**config.mk**
```make
export PLATFORM = ihp-sg13g2
export DESIGN_NAME = ld16_seq_flat
export DESIGN_NICKNAME = d
export VERILOG_FILES = /design/src/rtl/ld16_seq_if.sv /design/src/rtl/ld16_seq.sv /design/src/flat_wrapper.sv
export SDC_FILE = /design/constraint.sdc
export NUM_CORES = 1
export LEC_CHECK = 0
export ABC_AREA = 1
export BUFFER_PORTS_ARGS = -buffer_cell sg13g2_buf_4
export CORE_AREA = 20 20 83 86
export CTS_CLUSTER_SIZE = 6
export DETAILED_ROUTE_END_ITERATION = 8
export DIE_AREA = 0 0 103 106
export GPL_TIMING_DRIVEN = 0
export HOLD_SLACK_MARGIN = 0.02
export PLACE_DENSITY_LB_ADDON = 0.08
export RECOVER_POWER = 50
export SKIP_LAST_GASP = 1
export SYNTH_ARGS = -nofsm -noshare
export SYNTH_HDL_FRONTEND = slang
export SYNTH_SLANG_ARGS = --single-unit
```
**constraint.sdc**
```tcl
create_clock -name clock -period 1.3 [get_ports clock]
set_input_delay 0.26 -clock clock [delete_from_list [all_inputs] [get_ports clock]]
set_output_delay 0.26 -clock clock [all_outputs]
set_load 0.05 [all_outputs]
```
**src/rtl/ld16_seq_if.sv**
```systemverilog
// Memory read port and register-file port of the 16-bit load sequencer.
// Handshake: mem_re is a request held until mem_rdy; a byte transfers in a cycle where both are high.
interface ld16_seq_if;
  logic [15:0] mem_addr;
  logic        mem_re;
  logic        mem_rdy;
  logic [7:0]  mem_data;
  logic [15:0] regfile_data_out;
  logic [4:0]  regfile_rn_out;
  logic [4:0]  regfile_rn_in;
  logic [7:0]  regfile_data_in;
  logic        regfile_we;
  logic        regfile_change16;
  logic        regfile_inc;

  modport master (
    output mem_addr, mem_re, regfile_rn_out, regfile_rn_in, regfile_data_in,
           regfile_we, regfile_change16, regfile_inc,
    input  mem_rdy, mem_data, regfile_data_out
  );

  modport slave (
    input  mem_addr, mem_re, regfile_rn_out, regfile_rn_in, regfile_data_in,
           regfile_we, regfile_change16, regfile_inc,
    output mem_rdy, mem_data, regfile_data_out
  );
endinterface

```
**src/rtl/ld16_seq.sv**
```systemverilog
// Loads a 16-bit register from memory through PC or SP, low byte first, advancing the pointer by 2.
// Optional read timeout compiled in with LD16_TIMEOUT_EN.
module ld16_seq (
  input  logic       clock,
  input  logic       reset,
  input  logic       start,
  input  logic       mode,
  input  logic [2:0] dest,
  output logic       busy,
  output logic       done,
  output logic       err,
  output logic [2:0] fsm_state,
  ld16_seq_if.master bus
);
  typedef enum logic [2:0] {
    IDLE   = 3'd0,
    RD_LO  = 3'd1,
    WR_LO  = 3'd2,
    INC_LO = 3'd3,
    RD_HI  = 3'd4,
    WR_HI  = 3'd5,
    INC_HI = 3'd6,
    DONE   = 3'd7
  } state_t;

  state_t      state, state_nx;
  logic        mode_q;
  logic [1:0]  dest_q;
  logic [7:0]  data_q;
  logic [2:0]  ptr_in, ptr_q;
  logic        start_legal, in_read, timeout;
  logic        mem_re_c, we_c, change16_c;
  logic [15:0] mem_addr_c;
  logic [4:0]  rn_in_c;
  logic [7:0]  data_in_c;

  assign ptr_in      = mode ? 3'd3 : 3'd4;
  assign ptr_q       = mode_q ? 3'd3 : 3'd4;
  assign start_legal = (dest <= 3'd3) && (dest != ptr_in);
  assign in_read     = (state == RD_LO) || (state == RD_HI);

`ifdef LD16_TIMEOUT_EN
  logic [3:0] wait_cnt;

  // Counts idle read cycles; leaving a read state clears it, so each read starts from zero.
  always_ff @(posedge clock) begin
    if (reset || !in_read) wait_cnt <= 4'd0;
    else if (!bus.mem_rdy) wait_cnt <= wait_cnt + 4'd1;
  end

  assign timeout = in_read && !bus.mem_rdy && (wait_cnt == 4'hF);
`else
  assign timeout = 1'b0;
`endif

  always_ff @(posedge clock) begin
    if (reset) begin
      state  <= IDLE;
      mode_q <= 1'b0;
      dest_q <= 2'd0;
      data_q <= 8'h00;
    end else begin
      state <= state_nx;
      if (state == IDLE && start && start_legal) begin
        mode_q <= mode;
        dest_q <= dest[1:0];
      end
      if (mem_re_c && bus.mem_rdy) data_q <= bus.mem_data;
    end
  end

  always_comb begin
    state_nx   = state;
    mem_re_c   = 1'b0;
    mem_addr_c = 16'h0000;
    we_c       = 1'b0;
    change16_c = 1'b0;
    rn_in_c    = 5'd0;
    data_in_c  = 8'h00;
    done       = 1'b0;
    err        = 1'b0;
    case (state)
      IDLE: begin
        if (start) begin
          if (start_legal) state_nx = RD_LO;
          else             err      = 1'b1;
        end
      end
      RD_LO, RD_HI: begin
        mem_re_c   = 1'b1;
        mem_addr_c = bus.regfile_data_out;
        if (bus.mem_rdy) begin
          state_nx = (state == RD_LO) ? WR_LO : WR_HI;
        end else if (timeout) begin
          err      = 1'b1;
          state_nx = IDLE;
        end
      end
      WR_LO, WR_HI: begin
        we_c      = 1'b1;
        rn_in_c   = {1'b0, (state == WR_HI), 1'b0, dest_q};
        data_in_c = data_q;
        state_nx  = (state == WR_LO) ? INC_LO : INC_HI;
      end
      INC_LO, INC_HI: begin
        we_c       = 1'b1;
        change16_c = 1'b1;
        rn_in_c    = {2'b10, ptr_q};
        state_nx   = (state == INC_LO) ? RD_HI : DONE;
      end
      DONE: begin
        done     = 1'b1;
        state_nx = IDLE;
      end
      default: state_nx = IDLE;
    endcase
  end

  // Writes are masked while reset is high so an abort never commits the in-flight write.
  assign bus.regfile_we       = we_c & ~reset;
  assign bus.regfile_change16 = change16_c & ~reset;
  assign bus.regfile_rn_in    = rn_in_c;
  assign bus.regfile_data_in  = data_in_c;
  assign bus.regfile_inc      = 1'b1;
  assign bus.regfile_rn_out   = {2'b10, ptr_q};
  assign bus.mem_re           = mem_re_c;
  assign bus.mem_addr         = mem_addr_c;
  assign busy                 = (state != IDLE);
  assign fsm_state            = state;
endmodule

```
**src/flat_wrapper.sv**
```systemverilog
// flat-port wrapper written by rule: the top's interface ports become plain ports
module ld16_seq_flat 
  (clock, reset, start, mode, dest, busy, done, err, fsm_state, bus_mem_addr, bus_mem_re, bus_regfile_rn_out, bus_regfile_rn_in, bus_regfile_data_in, bus_regfile_we, bus_regfile_change16, bus_regfile_inc, bus_mem_rdy, bus_mem_data, bus_regfile_data_out);
  ld16_seq_if bus_i ();
  input  logic clock;
  input  logic reset;
  input  logic start;
  input  logic mode;
  input  logic [2:0] dest;
  output logic busy;
  output logic done;
  output logic err;
  output logic [2:0] fsm_state;
  output wire logic [$bits(bus_i.mem_addr)-1:0] bus_mem_addr;
  output wire logic [$bits(bus_i.mem_re)-1:0] bus_mem_re;
  output wire logic [$bits(bus_i.regfile_rn_out)-1:0] bus_regfile_rn_out;
  output wire logic [$bits(bus_i.regfile_rn_in)-1:0] bus_regfile_rn_in;
  output wire logic [$bits(bus_i.regfile_data_in)-1:0] bus_regfile_data_in;
  output wire logic [$bits(bus_i.regfile_we)-1:0] bus_regfile_we;
  output wire logic [$bits(bus_i.regfile_change16)-1:0] bus_regfile_change16;
  output wire logic [$bits(bus_i.regfile_inc)-1:0] bus_regfile_inc;
  input wire logic [$bits(bus_i.mem_rdy)-1:0] bus_mem_rdy;
  input wire logic [$bits(bus_i.mem_data)-1:0] bus_mem_data;
  input wire logic [$bits(bus_i.regfile_data_out)-1:0] bus_regfile_data_out;
  assign bus_mem_addr = bus_i.mem_addr;
  assign bus_mem_re = bus_i.mem_re;
  assign bus_regfile_rn_out = bus_i.regfile_rn_out;
  assign bus_regfile_rn_in = bus_i.regfile_rn_in;
  assign bus_regfile_data_in = bus_i.regfile_data_in;
  assign bus_regfile_we = bus_i.regfile_we;
  assign bus_regfile_change16 = bus_i.regfile_change16;
  assign bus_regfile_inc = bus_i.regfile_inc;
  assign bus_i.mem_rdy = bus_mem_rdy;
  assign bus_i.mem_data = bus_mem_data;
  assign bus_i.regfile_data_out = bus_regfile_data_out;
  ld16_seq u_core (.clock(clock), .reset(reset), .start(start), .mode(mode), .dest(dest), .busy(busy), .done(done), .err(err), .fsm_state(fsm_state), .bus(bus_i));
endmodule
```
* Word level (Yosys, flattened, before mapping)
Index checks and enable logic that the tools add are counted.
W data, S select, Z words.
** Word-level totals
- Flip-flop bits (word level) :: 14
- Word-level logic and storage cells :: 49
- Bits of input ports :: 32
- Output and inout port bits :: 44
** Cells by class
- Equality and inequality tests :: 11
- Magnitude comparators :: 1
- Bitwise gates (word level) :: 3
- Reductions and logical operators :: 11
- Mux-type cells :: 19
** Operators with widths (number)
- $mux W3 :: 7
- $mux W16 :: 1
- $pmux W3 S5 :: 1
- $eq A3 B3 Y1 const B :: 4
- $pmux W5 S2 :: 1
- $mux W8 :: 1
- $mux W1 :: 7
- $eq A3 B2 Y1 const B :: 2
- $reduce_or A2 Y1 :: 3
- $logic_and A1 B1 Y1 :: 4
- $ne A2 B2 Y1 const B :: 2
- $reduce_or A4 Y1 :: 1
- $eq A3 B1 Y1 const B :: 1
- $le A3 B2 Y1 const B :: 1
- $logic_not A3 Y1 :: 1
- $ne A3 B3 Y1 :: 1
- $reduce_and A3 Y1 :: 1
- $reduce_bool A3 Y1 :: 1
- $and A1 B1 Y1 :: 2
- $mux W2 :: 1
- $ne A2 B1 Y1 const B :: 1
- $not A1 Y1 :: 1

* Longest topological paths before layout
- Word-level depth :: 6
- Gate-level depth with buffers :: 6
- Mapped depth without buffers :: 6

* Least setup slack after synthesis
OpenSTA, ideal clock, no wires.
- Kind :: register to output
- Start :: reg u_core.state[1] (netlist: u_core.fsm_state[1])
- End :: out bus_regfile_we
- Cell stages (with the launch flop) :: 5
- Data required time :: 1040 ps
- Buffers on the path :: 1
- Arrival time :: 1477 ps
- Slack :: -437 ps
- Cells stage by stage :: dfrbpq_1 -> buf_4 -> inv_1 -> nor3_1 -> nor3_1
** On the way
- Cells in the longest elaborated chain, start to end :: 4
- Elaborated cells between the ends (all ways) :: 7
- Classes of those cells :: eq/ne: 4; mux: 1; bitwise: 1; reduce/logical: 1
** Ends and longest elaborated chain
- start: declaration :: line ld16_seq.sv:26 : state_t state, state_nx;
- start signal: assignment :: line ld16_seq.sv:63 : state <= state_nx;
- $eq A3 B3 Y1 or $eq A3 B2 Y1 (tied branches) :: line ld16_seq.sv:82 : case (state)
- $reduce_or A4 Y1 (no line) (*)
- $mux W1 (*) :: line ld16_seq.sv:82
- $and A1 B1 Y1 (*) :: line ld16_seq.sv:120 : assign bus.regfile_we = we_c & ~reset;
- end: declaration :: line flat_wrapper.sv:19 : output wire logic [$bits(bus_i.regfile_we)-1:0] bus_regfile_we;
Mark *: on every way between the ends. The rest lies on a longest branch, timed or not.

* Worst setup path in the final report
- Start :: reg u_core.state[0] (netlist: u_core.fsm_state[0])
- End :: out bus_mem_addr[15]
** On the way
- Cells in the longest elaborated chain, start to end :: 3
- Elaborated cells between the ends (all ways) :: 4
- Classes of those cells :: eq/ne: 2; mux: 1; reduce/logical: 1
** Ends and longest elaborated chain
- $eq A3 B1 Y1 or $eq A3 B3 Y1 (tied branches)
- $reduce_or A2 Y1 (*) :: line ld16_seq.sv:82
- $mux W16 (*) :: line ld16_seq.sv:82
- end: declaration :: line flat_wrapper.sv:14 : output wire logic [$bits(bus_i.mem_addr)-1:0] bus_mem_addr;
Marked as above.

==> qor.json <==
{
  "dp_worst_setup_slack_ns": -0.162,
  "post-dp-hpwl_um": 4490,
  "r2r_slack_ns": 0,
  "design.final.nets": 288,
  "leak_nw": 69.7,
  "clkSinkCount": 14,
  "final-max-slew-violation-count": 0,
  "antenna_found_initial": 0,
  "netlist_area_mm2": 0.00168,
  "netlist_instances": 129,
  "cts.path.max_buffers": 2,
  "regToRegEndpoint": "u_core.data_q[4]$_SDFFE_PP0P_",
  "htreeDepth": 1,
  "hp-start": "bus_mem_data[5]",
  "global_route_wire_length_before_repair_um": 10100,
  "grt_max_degree": 9,
  "power_per_cell_area_mw_per_mm2": 536,
  "vias": 1488,
  "routed_len_inst_um": 34.9,
  "place.port_buffers": 71,
  "setup-violations-final": 29,
  "synth-seq-area-share": 0.409,
  "max_cap_violations": 0,
  "critical_path_peak_fanout": 4,
  "drcViolationCount": 0,
  "floorplan.die.width_um": 103,
  "core.rowCount": 16,
  "total_global_route_track_usage": 0.0872,
  "rsz0062_at_grt": "true",
  "dr_wl_metal3_um": 3660,
  "hold_class": "in -> reg",
  "fp.dieArea_mm2": 0.0109,
  "antenna_cells": 0,
  "critPathKind": "reg -> out",
  "critical_path_required_time_ns": 1.04,
  "fanout_violations": 0,
  "synthesis.yosys.warnings": 1,
  "floorplan.initialDensity": 0.445,
  "clock_latency_ns": 0.19,
  "final.period_utilization": 1.13,
  "slew_headroom": 0.914,
  "tapcell.inserted": 0,
  "via_count_of_the_first_global_routing_pass": 1260,
  "clk_transition_reported_paths_ns": 0.10,
  "synth-seq-cells": 14,
  "detail-route-antenna-nets": 0,
  "synthesis.area_per_instance_um2": 13.0,
  "violated_checks": "negative setup slack",
  "power.ir.vdd_worst_mv": 12.9,
  "core_mm2": 0.00377,
  "fraction_of_final_layout_cells_sized_beyond_drive_strength_1": 0.486,
  "global_route.overflow_total": 0,
  "dr.pass1.iters": 4,
  "worst-slew-pin-transition_ns": 0.215,
  "clk_root_buffer_cell": "sg13g2_buf_2",
  "cts-buffers-inserted": 3,
  "totalWireLength_um": 8900,
  "final.setup_skew_ns": 0.00671,
  "gpl.final_weighted_congestion": 0.618,
  "final_core_util": 0.954,
  "outcome": "finished, violations left",
  "holdPathEnd": "u_core.data_q[5]$_SDFFE_PP0P_",
  "whs_path_depth": 3,
  "setup_tns_ns": -2.40,
  "reg2reg_depth": 7,
  "detailedRoute.firstIterationViolations": 187,
  "synthToLayoutAreaGrowth_pct": 114,
  "tritoncts": "done",
  "final.min_clock_period_ns": 1.47,
  "boundaryPins": 76,
  "timing.critical_path.arrival_ns": 1.21,
  "metal2_length_um": 4330,
  "wl_metal4_um": 905,
  "critical_path.startpoint_type": "flip-flop",
  "post_drt_via_cell_ratio": 5.84,
  "critical_path.reg2reg.startpoint": "u_core.fsm_state[0]$_SDFFE_PP0P_",
  "floorplan.die.height_um": 106,
  "timing.final.hold_violations": 0,
  "achievable_frequency_mhz": 681,
  "distinct_cell_type_count_of_the_synthesized_netlist": 24,
  "timing.critical_path.to_type": "output port",
  "post-route-worst-setup-slack_ns": -0.168
}
synthesized netlist by cell type (all sizes together):
| library cell | instances | area share |
|---|---|---|
| a21oi | 5 | 0.030 |
| and2 | 16 | 0.086 |
| buf | 9 | 0.054 |
| dfrbpq | 14 | 0.41 |
| inv | 13 | 0.043 |
| nand2 | 7 | 0.032 |
| nand2b | 1 | 0.0054 |
| nand3 | 2 | 0.011 |
| nor2 | 21 | 0.093 |
| nor2b | 17 | 0.096 |
| nor3 | 11 | 0.068 |
| o21ai | 10 | 0.054 |
| tiehi | 1 | 0.0043 |
| tielo | 1 | 0.0043 |
| xnor2 | 1 | 0.0086 |
logic make-up (layout without fill, tap and decap cells):
logic type      Yosys count  after routing  share of synthesized area
simple gates             75             75                      0.392
other cells               2             17                    0.00865
flops                    14             14                      0.409
compound gates           15             15                     0.0843
xor+xnor                  1              1                    0.00865
buf+inv                  22            133                     0.0973
worst max-delay path, stage by stage (launching register included):
cell             delay [ns]
sg13g2_dfrbpq_2        0.25
sg13g2_xnor2_1         0.16
sg13g2_nor2_2          0.12
sg13g2_buf_1           0.11
sg13g2_buf_1           0.08
sg13g2_buf_1           0.10
sg13g2_and2_2          0.12
sg13g2_buf_8           0.09
layout make-up:
class / instances / area, um2
repair buffers: 107 / 1640
multi-input cells: 91 / 889
flip-flops and latches: 14 / 691
fillers: 67 / 174
plain buffers: 9 / 136
tie cells: 17 / 123
inverters: 13 / 85.3
clock buffers: 4 / 34.5
registers in the layout (all words and copies together) (netlist names):
name and cells:
u_core.fsm_state 3, u_core.data_q 8, u_core.mode_q 1, u_core.dest_q 2
layer usage:
metal,share of wire,global-route usage
Metal2,0.49,0.242
Metal4,0.10,0.00506
Metal5,0,0
Metal3,0.41,0.121
through the flow:
stage | power (W) | area (um2) | hold slack (ns) | cells
2_1_floorplan | 0.00114 | 1860 | 0.285 | 144
5_1_grt | 0.00198 | 3600 | 0.237 | 255
6_report | 0.00193 | 3600 | 0.243 | 255
3_3_place_gp | 0.00137 | 2890 | 0.299 | 215
4_1_cts | 0.00171 | 3310 | 0.234 | 243
3_5_place_dp | 0.00140 | 2920 | 0.302 | 220
where the power goes:
group / total (W) / internal [W] / switching, W
combinational: 0.00109 / 0.000541 / 0.000546
sequential: 0.000684 / 0.000650 / 0.0000340
clock: 0.000159 / 0.0000556 / 0.000103
total: 0.00193 / 0.00125 / 0.000683
layout by cell type (no fill, tap or decap), types with 9 or more instances in the layout:
cell and count:
sg13g2_dfrbpq_1 11, sg13g2_buf_8 29, sg13g2_nor2b_1 9, sg13g2_buf_4 47, sg13g2_o21ai_1 10, sg13g2_and2_2 11, sg13g2_inv_1 9, sg13g2_nor2_1 15
sg13g2_buf_1 35, sg13g2_tiehi 16
timing repair:
action                                  4_1_cts  5_1_grt
resized for setup                            27       27
pin swaps                                     7        9
setup buffers                                21       12
hold buffers                                  0        0
endpoints found under the setup margin       24       37
worst max-delay path by stage:
stage / endpoint / depth (start not counted) / slack [ns] / start
6_report: bus_mem_addr[15] / 7 / -0.17 / u_core.fsm_state[0]$_SDFFE_PP0P_
5_1_grt: bus_mem_addr[15] / 7 / -0.24 / u_core.fsm_state[0]$_SDFFE_PP0P_
4_1_cts: bus_regfile_rn_in[0] / 8 / -0.04 / u_core.fsm_state[1]$_SDFFE_PP0P_
3_5_place_dp: bus_mem_addr[11] / 7 / -0.16 / u_core.fsm_state[0]$_SDFFE_PP0P_
3_3_place_gp: bus_mem_addr[8] / 5 / 0.07 / u_core.fsm_state[0]$_SDFFE_PP0P_
2_1_floorplan: bus_regfile_rn_in[0] / 6 / -0.02 / u_core.fsm_state[0]$_SDFFE_PP0P_
Power figures use the tool's default switching activity.
